===== config.mk =====
export PLATFORM = ihp-sg13g2
export DESIGN_NAME = interleaver_frame_ctrl
export DESIGN_NICKNAME = d
export VERILOG_FILES = /design/src/rtl/interleaver_pkg.sv /design/src/rtl/interleave_perm_64.sv /design/src/rtl/interleaver_frame_ctrl.sv
export SDC_FILE = /design/constraint.sdc
export NUM_CORES = 1
export LEC_CHECK = 0
export BUFFER_PORTS_ARGS = -buffer_cell sg13g2_buf_2
export CAP_MARGIN = 20
export CORE_MARGIN = 20
export CORE_UTILIZATION = 39
export CTS_BUF_LIST = sg13g2_buf_4 sg13g2_buf_8
export CTS_CLUSTER_SIZE = 8
export DETAILED_ROUTE_END_ITERATION = 8
export GPL_TIMING_DRIVEN = 0
export SKIP_LAST_GASP = 1
export SLEW_MARGIN = 15
export SYNTH_ARGS = -nofsm -noshare
export SYNTH_HDL_FRONTEND = slang
export SYNTH_SLANG_ARGS = --single-unit

===== constraint.sdc =====
create_clock -name clk -period 1.15 [get_ports clk]
set_input_delay 0 -clock clk [delete_from_list [all_inputs] [get_ports clk]]
set_output_delay 0 -clock clk [all_outputs]
set_load 0.1 [all_outputs]

===== src/rtl/interleaver_pkg.sv =====
// Shared definitions for the interleaver frame controller: frame geometry,
// the fixed 64-bit bit-interleave table and the two FSM state encodings.
package interleaver_pkg;

  localparam int FRAME_BITS  = 64;
  localparam int FRAME_BYTES = FRAME_BITS / 8;

  // Output index k (MSB-first, index 0 = bit 63) takes input index P[k].
  localparam logic [5:0] P [FRAME_BITS] = '{
    6'd53, 6'd40, 6'd27, 6'd14, 6'd1,  6'd54, 6'd50, 6'd33,
    6'd15, 6'd6,  6'd56, 6'd43, 6'd36, 6'd17, 6'd10, 6'd60,
    6'd44, 6'd31, 6'd21, 6'd8,  6'd55, 6'd42, 6'd35, 6'd16,
    6'd9,  6'd58, 6'd46, 6'd37, 6'd19, 6'd2,  6'd51, 6'd38,
    6'd25, 6'd12, 6'd63, 6'd41, 6'd32, 6'd24, 6'd7,  6'd61,
    6'd48, 6'd29, 6'd22, 6'd3,  6'd57, 6'd47, 6'd34, 6'd18,
    6'd5,  6'd62, 6'd49, 6'd30, 6'd23, 6'd4,  6'd59, 6'd45,
    6'd28, 6'd20, 6'd11, 6'd52, 6'd39, 6'd26, 6'd13, 6'd0
  };

  // Collector side: filling the assembly register, or holding a full frame.
  typedef enum logic {
    COLLECT = 1'b0,
    FULL    = 1'b1
  } coll_state_t;

  // Output side: nothing to send, or streaming the output register.
  typedef enum logic {
    EMPTY = 1'b0,
    SEND  = 1'b1
  } out_state_t;

endpackage


===== src/rtl/interleave_perm_64.sv =====
// Purely combinational 64-bit bit permutation driven by the shared table P.
// Bit indices are MSB-first, so index i lives at vector bit 63-i.
module interleave_perm_64
  import interleaver_pkg::*;
(
  input  logic [FRAME_BITS-1:0] din,
  output logic [FRAME_BITS-1:0] dout
);

  // One wire per output bit, routed from the table-selected input bit.
  for (genvar k = 0; k < FRAME_BITS; k++) begin : g_bit
    assign dout[FRAME_BITS-1-k] = din[FRAME_BITS-1-int'(P[k])];
  end

endmodule


===== src/rtl/interleaver_frame_ctrl.sv =====
// Frame controller: collects SPI bytes into 64-bit frames, bit-interleaves
// them and streams the result out byte by byte over valid/ready.
// Collection and transmission are double-buffered (assembly + output reg).
//
// Handshake: o_TX_Valid is raised with o_TX_Byte and both are held stable
// until a cycle where o_TX_Valid and i_TX_Ready are both high; that cycle is
// the transfer. o_TX_Valid never depends combinationally on i_TX_Ready.
//
// FSM state is visible to checkers as c_state (collector) and o_state
// (output side), alongside c_count and byte_idx.
module interleaver_frame_ctrl
  import interleaver_pkg::*;
#(
  parameter int DATABYTES = 8  // must be 8 to match the 64-entry table
) (
  input  logic        clk,
  input  logic        rst_n,
  input  logic [7:0]  i_RX_Byte,
  input  logic        i_RX_Ready,
  input  logic        i_CS_n,
  output logic [7:0]  o_TX_Byte,
  output logic        o_TX_Valid,
  input  logic        i_TX_Ready,
  output logic        o_Busy,
  output logic        o_Frame_Done,
  output logic        o_Drop,
  output logic        o_Abort,
  output logic [15:0] o_Frame_Count
);

  localparam logic [3:0] LAST_COUNT = 4'(DATABYTES - 1);

  logic                  r_prev;
  coll_state_t           c_state;
  logic [3:0]            c_count;
  logic [FRAME_BITS-1:0] asm_reg;
  out_state_t            o_state;
  logic [2:0]            byte_idx;
  logic [FRAME_BITS-1:0] out_reg;
  logic [FRAME_BITS-1:0] perm_word;

  logic                  strobe;
  logic                  load;
  logic                  xfer;
  logic                  last_xfer;
  logic                  abort_now;
  logic                  drop_now;
  logic [3:0]            count_nx;
  logic [2:0]            idx_nx;
  logic                  busy_nx;

  interleave_perm_64 u_perm (
    .din  (asm_reg),
    .dout (perm_word)
  );

  // Event decode shared by both FSMs, plus next count for the busy flag.
  always_comb begin
    strobe    = i_RX_Ready & ~r_prev;
    load      = (c_state == FULL) && (o_state == EMPTY);
    xfer      = (o_state == SEND) && o_TX_Valid && i_TX_Ready;
    last_xfer = xfer && (byte_idx == 3'd7);
    abort_now = (c_state == COLLECT) && i_CS_n && !strobe && (c_count != 4'd0);
    drop_now  = (c_state == FULL) && strobe && !load;
    idx_nx    = byte_idx + 3'd1;
    count_nx  = c_count;
    case (c_state)
      COLLECT: begin
        if (strobe)         count_nx = c_count + 4'd1;
        else if (abort_now) count_nx = 4'd0;
      end
      FULL: begin
        // A strobe on the hand-off cycle becomes byte 1 of the next frame.
        if (load) count_nx = strobe ? 4'd1 : 4'd0;
      end
      default: count_nx = c_count;
    endcase
    busy_nx = (count_nx != 4'd0) || load || ((o_state == SEND) && !last_xfer);
  end

  // Collector FSM: strobe edge detect, byte assembly, overflow and abort pulses.
  always_ff @(posedge clk or negedge rst_n) begin
    if (!rst_n) begin
      r_prev  <= 1'b0;
      c_state <= COLLECT;
      c_count <= 4'd0;
      asm_reg <= '0;
      o_Drop  <= 1'b0;
      o_Abort <= 1'b0;
    end else begin
      r_prev  <= i_RX_Ready;
      c_count <= count_nx;
      o_Drop  <= drop_now;
      o_Abort <= abort_now;
      case (c_state)
        COLLECT: begin
          if (strobe) begin
            asm_reg <= {asm_reg[FRAME_BITS-9:0], i_RX_Byte};
            if (c_count == LAST_COUNT) c_state <= FULL;
          end
        end
        FULL: begin
          if (load) begin
            c_state <= COLLECT;
            if (strobe) asm_reg <= {asm_reg[FRAME_BITS-9:0], i_RX_Byte};
          end
        end
        default: c_state <= COLLECT;
      endcase
    end
  end

  // Output FSM: load the permuted frame, stream bytes MSB first, count frames.
  always_ff @(posedge clk or negedge rst_n) begin
    if (!rst_n) begin
      o_state       <= EMPTY;
      byte_idx      <= 3'd0;
      out_reg       <= '0;
      o_TX_Byte     <= 8'd0;
      o_TX_Valid    <= 1'b0;
      o_Busy        <= 1'b0;
      o_Frame_Done  <= 1'b0;
      o_Frame_Count <= 16'd0;
    end else begin
      o_Busy       <= busy_nx;
      o_Frame_Done <= 1'b0;
      case (o_state)
        EMPTY: begin
          if (load) begin
            o_state    <= SEND;
            out_reg    <= perm_word;
            byte_idx   <= 3'd0;
            o_TX_Byte  <= perm_word[FRAME_BITS-1 -: 8];
            o_TX_Valid <= 1'b1;
          end
        end
        SEND: begin
          if (xfer) begin
            if (last_xfer) begin
              o_state       <= EMPTY;
              o_TX_Valid    <= 1'b0;
              o_Frame_Done  <= 1'b1;
              o_Frame_Count <= o_Frame_Count + 16'd1;
            end else begin
              byte_idx  <= idx_nx;
              o_TX_Byte <= out_reg[(FRAME_BITS-1) - 8*int'(idx_nx) -: 8];
            end
          end
        end
        default: o_state <= EMPTY;
      endcase
    end
  end

endmodule


### After elaboration in Yosys (flattened, before gate mapping)

Index checks and enable logic that the tools add are counted.

* $lt $le $gt $ge: 0
* add/sub/neg operators: 4
* reduce and logical (&&, ||, !) cells: 21
* equal/unequal tests: 7
* shifts and indexed selects: 1
* bitwise operators: 4
* muxes and demuxes: 31
* $mul: 0
* div/mod/pow operators: 0

Operators by type and width (number)
* 64-bit 2-to-1 mux: 2
* 64-bit case mux with 2 select lines: 1
* 71-bit by 7-bit variable part select with 8-bit output: 1
* 8-bit 2-to-1 mux: 3
* 16-bit by 1-bit adder with 16-bit output (second input constant): 1
* 8-bit case mux with 2 select lines: 1
* 1-bit 2-to-1 mux: 13
* 4-bit 2-to-1 mux: 3
* 1-bit logical AND: 10
* 3-bit 2-to-1 mux: 3
* 3-bit AND reduction: 3
* 4-bit case mux with 2 select lines: 1
* 4-bit nonzero test: 2
* 6-bit by 6-bit subtractor with 7-bit output (first input constant): 1
* 2-bit by 1-bit != test with 1-bit output (second input constant): 3
* 1-bit case mux with 2 select lines: 3
* 3-bit case mux with 2 select lines: 1
* 4-bit by 1-bit adder with 4-bit output (second input constant): 1
* 4-bit by 3-bit == test with 1-bit output (second input constant): 1
* 2-bit != test (second input constant): 2
* 3-bit by 1-bit adder with 3-bit output (second input constant): 1
* 3-bit == test (second input constant): 1
* 1-bit logical NOT: 3
* 1-bit NOT: 3
* 3 further kinds: 4

* logic and storage cells: 82
* bits in registers: 167
* output and inout port bits: 29
* memory bits (read-only): 0
* bits of input ports: 13
* memories: 0
* memory bits (writable): 0
* latch bits: 0

### Depth between registers and ports, before layout

Gate-level depths: netlist of the first run.

* depth in word-level cells: 11
* mapped depth: 8
* depth with buffers taken out: 5

### Modules after synthesis

Synthesis of the first run repeated with hierarchy kept, for this count alone.

* cell total of the unflattened synthesis: 546
* area, all modules: 13134.3 um^2

By module, submodules not included
* interleaver_frame_ctrl: seq. area each 8181.1 um^2, cells an instance 482, area each 12669.8 um^2, instances 1
* interleave_perm_64: seq. area each 0.0 um^2, cells an instance 64, area each 464.5 um^2, instances 1

### Worst setup path after synthesis of the first run

OpenSTA, ideal clock, no wires.

* kind: register to register
* start point: register o_TX_Valid
* end point: register o_Frame_Count[12]
* path buffers: 0
* period minus slack after synthesis: 1561 ps
* stages on the path, launching flop included: 6
* setup slack: -411 ps
* library setup time: 138 ps
* required time: 1012 ps
* arrival: 1423 ps
* cell sequence: dfrbpq_1 -> and4_2 -> nand3_1 -> nor3_2 -> nand4_1 -> xnor2_1

* cells in the longest elaborated chain, start to end: 4

RTL lines
* start: declaration: line interleaver_frame_ctrl.sv:22 `output logic o_TX_Valid,`
* start signal: assignment: line interleaver_frame_ctrl.sv:120 `o_TX_Valid <= 1'b0;`
* start signal: assignment: line interleaver_frame_ctrl.sv:134 `o_TX_Valid <= 1'b1;`
* start signal: assignment: line interleaver_frame_ctrl.sv:141 `o_TX_Valid <= 1'b0;`
* 1-bit logical AND * (2 in series): line interleaver_frame_ctrl.sv:61 `xfer = (o_state == SEND) && o_TX_Valid && i_TX_Ready;`
* 1-bit logical AND: line interleaver_frame_ctrl.sv:62 `last_xfer = xfer && (byte_idx == 3'd7);`
* 3-bit AND reduction (no line) *
* end signal: assignment: line interleaver_frame_ctrl.sv:143 `o_Frame_Count <= o_Frame_Count + 16'd1;`
* end: declaration: line interleaver_frame_ctrl.sv:28 `output logic [15:0] o_Frame_Count`

Mark *: on every way between the ends. The rest lies on a longest branch, timed or not.
A chain may end at the register's enable or synchronous reset.

### Final worst setup path of the first run

* start point: register o_Frame_Count[0]
* end point: register o_Frame_Count[12]

* cells in the longest elaborated chain, start to end: 1

RTL lines (line)
* 16-bit by 1-bit adder with 16-bit output: interleaver_frame_ctrl.sv:143

No other way between the ends.

==> flow_summary.ini, run 1 <==
[grt]
grt_remaining_overflow = 0
grt_first_pass_wirelength_um = 37600
grt_max_degree = 17
first_global_vias = 4858
initial_antenna_violation_count = 0
grt_use_total = 0.0699

[timing]
maxSlewHeadroom = 0.900
hold_violations = 0
fmax_achieved_mhz = 875
timing.final.setup_violations = 0
final.period_utilization = 0.994
timing_max_transition_violations_final = 0
finalWorstSetupSlack_ps = 6.87
period_minus_slack_ps = 1140
tightest_slew_ps = 252
worst_clock_skew_ps = 6.44
hold_slack_ps = 22.8
number_of_max_fanout_violations_in_the_final_report = 1
setup_repair_after_global_routing_missed_its_margin = yes

[yosys]
synth-seq-cells = 167
synth_fp_nets = 503
synth_largest_type_area_fraction = 0.644
post_synth_main_area_contributors = dfrbpq_1 64%, mux2_1 18%, mux4_1 3.6%
synth_most_common_cell = dfrbpq_1
synth.cell_area_um2 = 12700
ys.flop_type = dfrbpq_1
synthesis.yosys.warnings = 1
synth_area_per_cell_um2 = 25.9
synth_seq_area_share = 0.644
synth.distinct_cells = 30
synth_common_cells = 167 x dfrbpq_1, 127 x mux2_1, 24 x buf_1, 20 x nor2_1, 20 x o21ai_1
synth_top_cell_by_area = dfrbpq_1
cell_count_after_synthesis = 490

[worst_setup_path]
worst_path_largest_cell_delay_ps = 210
cp_data_required_time_ps = 1330
critPathArrivalTime_ps = 1320
timing.critical_path.fanout_max = 4
r2r.worst_path.cells = 6
criticalPathCategory = register to register
critical_path.slowest_cell = and4_2
worst-path-buf-inv = 1
worst-path-stages = 6
crit_path_cell_trace = and4_2, nand3_1, nor3_2, buf_2, nand4_1, xnor2_1
crit_family = simple AND/OR/NAND/NOR gates
cp-end-kind = register
worst_setup_path_start_kind = register

[drt]
ant_nets = 0
drt_pass1_iterations = 4
detail_route.wirelength_um = 25100
post_drt_via_cell_ratio = 6.80
num_vias = 4535
route.detailed.wl_per_inst_um = 37.7
dr.first_iter.drc_count = 231
drc = 0

[clock_tree]
tritoncts = built
ctsRootBufferMaster = buf_8
worst_skew_pair.late_latency_ps = 300
cts_num_sinks = 167
deepest_level_of_the_cts_h_tree = 5
clkSlewWorstSetupHoldPaths_ps = 20
cts_max_path_buffers = 3
cts_buffers = 49

[placed_design]
place_congestion = 0.483
dp.final_hpwl_um = 17900
dp_cells = 585
place.port_buffers = 41
worst_slack_after_detailed_placement_ps = -742

[pwr]
powerDensity_nw_per_um2 = 1190
worst_ir_drop_vdd_v = 0.00809
power_leakage_nw = 1160

[die]
num_io_pins = 42
die_y_um = 220
design.die.area_um2 = 48600
placementRows = 47
start_util = 0.397
fp.dieW_um = 220
taps = 0
core_area_um2 = 32000

[cells_and_area]
multi_input_gate_area_in_the_final_layout_um2 = 4210
fillerInstances = 1696
final-seq-area_um2 = 8200
layout-drive-gt1-share = 0.229
area_growth_syn_to_layout_pct = 21.7
finalNonFillerCells = 667
finalNetCount = 674
antenna_cells_inserted = 0

[run_status]
failed_checks = max-fanout violations
status = finished, violations left

[worst_hold_path]
hold-path-cell-count = 4
holdCritPathClass = input port to register

[run]
cap_viol_max_count = 0
## logic make-up (layout without fill, tap and decap cells)
family / count (synthesis) / count (layout) / share of synthesized area
mux: 139 / 139 / 0.218
buf+inv: 43 / 220 / 0.0264
simple gates: 82 / 82 / 0.0577
xor+xnor: 17 / 17 / 0.0194
flops: 167 / 167 / 0.644
compound gates: 42 / 42 / 0.0344
## placed cells by master (no fill, tap or decap), types with 9 or more instances in the layout
cell type	Yosys	final
dfrbpq_1	167	158
dlygate4sd3_1	0	10
buf_1	24	54
mux2_1	127	127
mux4_1	12	12
buf_2	1	53
dfrbpq_2	0	9
inv_1	15	22
xnor2_1	13	13
buf_8	3	73
nand3_1	11	11
nor2_1	20	20
o21ai_1	20	20
nand2_1	18	15
## final cells by class
class / instances / area share
clock inverter: 8 / 0.00282
buffer: 22 / 0.0195
sequential: 167 / 0.531
timing repair buffer: 126 / 0.0948
clock buffer: 49 / 0.0748
inverter: 15 / 0.00540
multi-input combinational: 280 / 0.272
## worst reg2reg max path, delay by kind of cell, from the launching register on
kind | cells | stage delay, ps
and+or+nand+nor | 4 | 570
buffers and inverters | 1 | 130
xor gates and xnor gates | 1 | 130
DFF | 1 | 200
## power breakdown
group	internal (mW)	total, mW	switching, mW
clock	3.14	4.88	1.74
sequential	9.41	10.0	0.599
combinational	1.60	3.47	1.87
## through the flow
step | instance area, µm² | total power, mW | TNS, ps | utilization
final | 15500 | 18.4 | 0 | 0.483
after floorplan | 12700 | 12.2 | -1000 | -
after CTS | 15400 | 18.3 | -205 | 0.480
after global placement | 13100 | 13.0 | -198840 | 0.409
after global routing | 15500 | 18.9 | -365 | 0.483
after detailed placement | 13500 | 13.2 | -62180 | 0.421
## worst paths after layout
path,start,endpoint,slack (ps)
max,o_Frame_Count[0]$_DFFE_PN0P_,o_Frame_Count[12]$_DFFE_PN0P_,7
min reg2reg,o_Frame_Count[15]$_DFFE_PN0P_,o_Frame_Count[15]$_DFFE_PN0P_,290
max reg2reg,o_Frame_Count[0]$_DFFE_PN0P_,o_Frame_Count[12]$_DFFE_PN0P_,7
min,i_TX_Ready,o_Frame_Count[2]$_DFFE_PN0P_,20
min in group asynchronous,rst_n,out_reg[7]$_DFFE_PN0P_,210
max in group asynchronous,rst_n,o_Frame_Count[2]$_DFFE_PN0P_,550
## timing repair
action | 4_1_cts | 5_1_grt
pin swaps | 14 | 10
hold buffers | 10 | 0
setup buffers | 14 | 7
endpoints found under the hold margin | 12 | 0
resized for setup | 87 | 17
endpoints found under the setup margin | 143 | 65
## per-layer routing
metal	GRT usage	part of all wire	vias to the layer above	wire length [µm]
Metal1	-	-	2272	-
Metal2	0.171	0.51	2150	12800
Metal3	0.115	0.45	111	11400
Metal4	0.000548	0.035	2	877
Metal5	0	0.00012	-	3
Note: power is estimated with default switching activity, not from simulation.
==> inputs of run 2 (changes only) <==
--- a/config.mk
+++ b/config.mk
@@ -7,12 +7,12 @@
 export LEC_CHECK = 0
 export BUFFER_PORTS_ARGS = -buffer_cell sg13g2_buf_2
 export CAP_MARGIN = 20
-export CORE_MARGIN = 20
-export CORE_UTILIZATION = 39
+export CORE_UTILIZATION = 55
 export CTS_BUF_LIST = sg13g2_buf_4 sg13g2_buf_8
 export CTS_CLUSTER_SIZE = 8
 export DETAILED_ROUTE_END_ITERATION = 8
 export GPL_TIMING_DRIVEN = 0
+export PLACE_DENSITY = 0.8
 export SKIP_LAST_GASP = 1
 export SLEW_MARGIN = 15
 export SYNTH_ARGS = -nofsm -noshare
==> run 2 against run 1 <==
The flow finishes with violations (max-fanout violations, negative setup slack). Worst hold slack better by 160 ps. Largest cell class unchanged. Combinational power increased by 4%. Global-route usage up 2.9 points. Critical path depth grew 1. Sequential power is essentially flat. Critical path type unchanged. Core utilization is 21 points higher.
==> flow_summary.ini, run 2 (same netlist as run 1, synthesis figures left out) <==
[worst_setup_path]
worst_setup_path_start_kind = register
crit_family = simple AND/OR/NAND/NOR gates
crit_path_cell_trace = buf_8, and4_2, nand3_1, nor3_2, buf_8, nand4_1, xnor2_1
cp-end-kind = register
critical_path.slowest_cell = dfrbpq_1
criticalPathCategory = register to register
cp_data_required_time_ps = 1340
timing.critical_path.fanout_max = 7
critPathArrivalTime_ps = 1430
worst_path_largest_cell_delay_ps = 190
crit_path_frequent_cell = buf_8
worst-path-buf-inv = 2

[timing]
maxSlewHeadroom = 0.901
setup_repair_after_global_routing_missed_its_margin = yes
timing_max_transition_violations_final = 0
worst_clock_skew_ps = 6.39
hold_slack_ps = 180
final.period_utilization = 1.08
number_of_max_fanout_violations_in_the_final_report = 1
timing.final.setup_violations = 12
finalWorstSetupSlack_ps = -95.3
period_minus_slack_ps = 1250
fmax_achieved_mhz = 803
tightest_slew_ps = 249
hold_violations = 0

[die]
placementRows = 39
start_util = 0.570
fp.dieW_um = 187
num_io_pins = 42
taps = 0
design.die.area_um2 = 34900
die_y_um = 187
core_area_um2 = 22300

[grt]
grt_first_pass_wirelength_um = 37600
grt_remaining_overflow = 0
first_global_vias = 4939
grt_max_degree = 17
initial_antenna_violation_count = 0
grt_use_total = 0.0985

[placed_design]
dp_cells = 586
place.port_buffers = 41
dp.final_hpwl_um = 17400
place_congestion = 0.455

[pwr]
power_leakage_nw = 562
powerDensity_nw_per_um2 = 1190
total_power_mw = 18.5
worst_ir_drop_vdd_v = 0.0113

[clock_tree]
cts_num_sinks = 167
cts_max_path_buffers = 3
ctsRootBufferMaster = buf_8
cts_buffers = 49
tritoncts = built
worst_skew_pair.late_latency_ps = 310
clkSlewWorstSetupHoldPaths_ps = 30
deepest_level_of_the_cts_h_tree = 5

[drt]
dr.first_iter.drc_count = 311
drt_pass1_iterations = 4
detail_route.wirelength_um = 24900
post_drt_via_cell_ratio = 6.97
ant_nets = 0
drc = 0
route.detailed.wl_per_inst_um = 37.2
num_vias = 4676

[run_status]
status = finished, violations left
failed_checks = max-fanout violations, negative setup slack

[cells_and_area]
fin_util = 0.697
layout_commonest_cell = dfrbpq_1
finalNonFillerCells = 671
finalNetCount = 678
antenna_cells_inserted = 0
layout-drive-gt1-share = 0.231
layout.cells.most_common_list = 160 x dfrbpq_1, 127 x mux2_1, 77 x buf_8
area_growth_syn_to_layout_pct = 22.4

[run]
cap_viol_max_count = 0

[worst_hold_path]
holdCritPathClass = input port to register
==> run 2: what timing repair did <==
item | in CTS | in global routing
resized for setup | 86 | 18
setup endpoints to repair | 145 | 109
endpoints found under the hold margin | 13 | 0
hold buffers | 11 | 0
setup buffers | 12 | 9
pin swaps | 16 | 14
==> run 2: worst paths after layout <==
kind	startpoint	endpoint	slack [ps]	depth (start not counted)
setup / recovery	byte_idx[0]$_DFFE_PN0P_	o_Frame_Count[12]$_DFFE_PN0P_	-100	7
hold / removal	i_RX_Ready	r_prev$_DFF_PN0_	180	2
setup reg to reg	byte_idx[0]$_DFFE_PN0P_	o_Frame_Count[12]$_DFFE_PN0P_	-100	7
hold reg to reg	o_Frame_Count[1]$_DFFE_PN0P_	o_Frame_Count[1]$_DFFE_PN0P_	280	1
max in group asynchronous	rst_n	o_TX_Byte[1]$_DFFE_PN0P_	310	5
min in group asynchronous	rst_n	out_reg[50]$_DFFE_PN0P_	260	3
==> run 2: layer usage <==
metal	up-vias	routed length, µm	GRT usage
Metal3	194	10600	0.151
Metal5	-	28	0
Metal4	2	1570	0.00411
Metal1	2276	-	-
Metal2	2204	12800	0.249
==> run 2: stage by stage <==
stage / instance area [µm²] / TNS [ps] / setup WS (ps)
3_3_place_gp: 13100 / -188790 / -1050
6_report: 15500 / -529 / -95.3
2_1_floorplan: 12700 / -1000 / -193
3_5_place_dp: 13500 / -61950 / -699
4_1_cts: 15300 / -378 / -75.9
5_1_grt: 15500 / -1460 / -146
==> run 2: final cells by class <==
class	instances	area (µm²)
Sequential cell	167	8190
Inverter	15	81.6
Buffer	24	327
Fill cell	887	6760
Multi-Input combinational cell	280	4210
Clock inverter	8	43.5
Timing Repair Buffer	128	1520
Clock buffer	49	1160
==> run 2: power by group <==
group	switching [mW]	internal, mW	total [mW]
registers	0.592	9.41	10.0
clock network	1.73	3.14	4.87
logic	1.90	1.69	3.60
total	4.23	14.2	18.5
==> inputs of run 3 (changes only) <==
--- a/config.mk
+++ b/config.mk
@@ -5,14 +5,15 @@
 export SDC_FILE = /design/constraint.sdc
 export NUM_CORES = 1
 export LEC_CHECK = 0
-export BUFFER_PORTS_ARGS = -buffer_cell sg13g2_buf_2
 export CAP_MARGIN = 20
-export CORE_UTILIZATION = 55
+export CORE_MARGIN = 25
+export CORE_UTILIZATION = 56
 export CTS_BUF_LIST = sg13g2_buf_4 sg13g2_buf_8
 export CTS_CLUSTER_SIZE = 8
 export DETAILED_ROUTE_END_ITERATION = 8
+export DONT_BUFFER_PORTS = 1
 export GPL_TIMING_DRIVEN = 0
-export PLACE_DENSITY = 0.8
+export PLACE_DENSITY = 0.79
 export SKIP_LAST_GASP = 1
 export SLEW_MARGIN = 15
 export SYNTH_ARGS = -nofsm -noshare
==> run 3 against run 2 <==
Clock skew increased by 1.4 ps. Clock power is essentially flat. Combinational power fell by 29%. Sequential power grew 8%. Critical endpoint unchanged. The flow finishes with violations (negative hold slack, max-fanout violations, negative setup slack).
==> flow_summary.ini, run 3 (same netlist as run 1, synthesis figures left out) <==
[run_status]
status = finished, violations left
failed_checks = negative hold slack, max-fanout violations, negative setup slack

[pwr]
power_leakage_nw = 579
powerDensity_nw_per_um2 = 1200
worst_ir_drop_vdd_v = 0.00882

[timing]
worst_clock_skew_ps = 7.81
finalWorstSetupSlack_ps = -221
fmax_achieved_mhz = 729
maxSlewHeadroom = 0.791
number_of_max_fanout_violations_in_the_final_report = 1
hold_slack_ps = -179
timing_max_transition_violations_final = 0
tightest_slew_ps = 524
setup_repair_after_global_routing_missed_its_margin = yes
final.period_utilization = 1.19
period_minus_slack_ps = 1370
hold_violations = 167
timing.final.setup_violations = 22

[cells_and_area]
layout_commonest_cell = dfrbpq_1
fin_util = 0.683
layout-drive-gt1-share = 0.202
antenna_cells_inserted = 0
layout.cells.most_common_list = 157 x dfrbpq_1, 126 x mux2_1, 73 x buf_8
finalNonFillerCells = 605
final-seq-area_um2 = 8200
multi_input_gate_area_in_the_final_layout_um2 = 4230
area_growth_syn_to_layout_pct = 18.8
fillerInstances = 862
finalNetCount = 612

[grt]
global_route.usage.metal2 = 0.196
grt_max_degree = 168
initial_antenna_violation_count = 0
grt_use_total = 0.0789
metal3_usage = 0.125
grtUsagemetal4 = 0.00201
grt_remaining_overflow = 0
grt_busiest_layer = Metal2
grt_first_pass_wirelength_um = 34900
first_global_vias = 4549

[placed_design]
dp_cells = 514
place_congestion = 0.536
place.port_buffers = 0
dp.final_hpwl_um = 15700
worst_slack_after_detailed_placement_ps = -655

[clock_tree]
ctsRootBufferMaster = buf_8
clkSlewWorstSetupHoldPaths_ps = 20
tritoncts = built
cts_max_path_buffers = 3
cts.hold.buffers_added = 11
cts_buffers = 49
cts_num_sinks = 167
worst_skew_pair.late_latency_ps = 310
deepest_level_of_the_cts_h_tree = 5

[worst_setup_path]
worst_setup_path_start_kind = register
timing.critical_path.fanout_max = 6
cp_data_required_time_ps = 1310
critPathArrivalTime_ps = 1530
criticalPathCategory = register to register
cp-end-kind = register

[die]
taps = 0
num_io_pins = 42
design.die.area_um2 = 40200
die_y_um = 201
fp.dieW_um = 201
placementRows = 39
start_util = 0.575
core_area_um2 = 22100

[drt]
drt_pass1_iterations = 4
dr.first_iter.drc_count = 234
detail_route.wirelength_um = 23300
post_drt_via_cell_ratio = 7.12
ant_nets = 0
num_vias = 4307
route.detailed.wl_per_inst_um = 38.4
drc = 0

[run]
cap_viol_max_count = 0

[worst_hold_path]
holdCritPathClass = input port to async pin
-- run 3: cell count changes in the layout (fill, tap and decap cells not counted), sizes merged --
| cell | previous run | this run |
|---|---|---|
| buf | 190 | 124 |
-- run 3: what timing repair did --
action / 4_1_cts / 5_1_grt
hold endpoints to repair: 132 / 123
setup buffers: 25 / 8
pin swaps: 16 / 12
gates resized for setup: 86 / 35
endpoints found under the setup margin: 148 / 109
-- run 3: critical path: stages, from the launching register on --
cell and delay [ps]:
dfrbpq_2 330, and4_1 250, nand3_1 140, nor3_2 200, nand4_1 170, xnor2_1 140
-- run 3: final timing paths --
kind,startpoint,end,slack (ps),cells after the start
min in group clk,i_RX_Ready,c_count[0]$_DFF_PN0_,20,3
max in group asynchronous,rst_n,out_reg[6]$_DFFE_PN0P_,1230,0
worst max register to register,o_Frame_Count[1]$_DFFE_PN0P_,o_Frame_Count[12]$_DFFE_PN0P_,-220,5
worst min-delay path,rst_n,asm_reg[4]$_DFFE_PN0P_,-180,0
worst min register to register,asm_reg[57]$_DFFE_PN0P_,asm_reg[57]$_DFFE_PN0P_,300,2
worst max-delay path,o_Frame_Count[1]$_DFFE_PN0P_,o_Frame_Count[12]$_DFFE_PN0P_,-220,5
-- run 3: stage by stage --
stage / hold WS, ps / TNS [ps] / total power, mW / area [µm²]
finish: -179 / -2700 / 18.2 / 15100
global route: -142 / -4470 / 18.7 / 15100
CTS: -106 / -2950 / 18.0 / 14900
detailed placement: 33.9 / -55570 / 12.9 / 12900
global placement: 33.3 / -20320 / 12.7 / 12700
floorplan: 32.2 / -1000 / 12.2 / 12700
-- run 3: per-layer routing --
layer,vias up,wire length (µm)
Metal3,131,10300
Metal1,2137,-
Metal4,0,1310
Metal5,-,0
Metal2,2039,11600
-- run 3: final cells by class --
cell class	count	share of cell area
inverters	15	0.00541
clock buffers	49	0.0766
clock inverters	8	0.00289
repair buffers	64	0.0700
flip-flops and latches	167	0.544
plain buffers	22	0.0211
multi-input cells	280	0.280
-- run 3: power breakdown --
group,switching (mW),total (mW),internal (mW)
Sequential,1.34,10.8,9.41
Clock,1.73,4.86,3.14
Combinational,0.998,2.56,1.56
Total,4.07,18.2,14.1
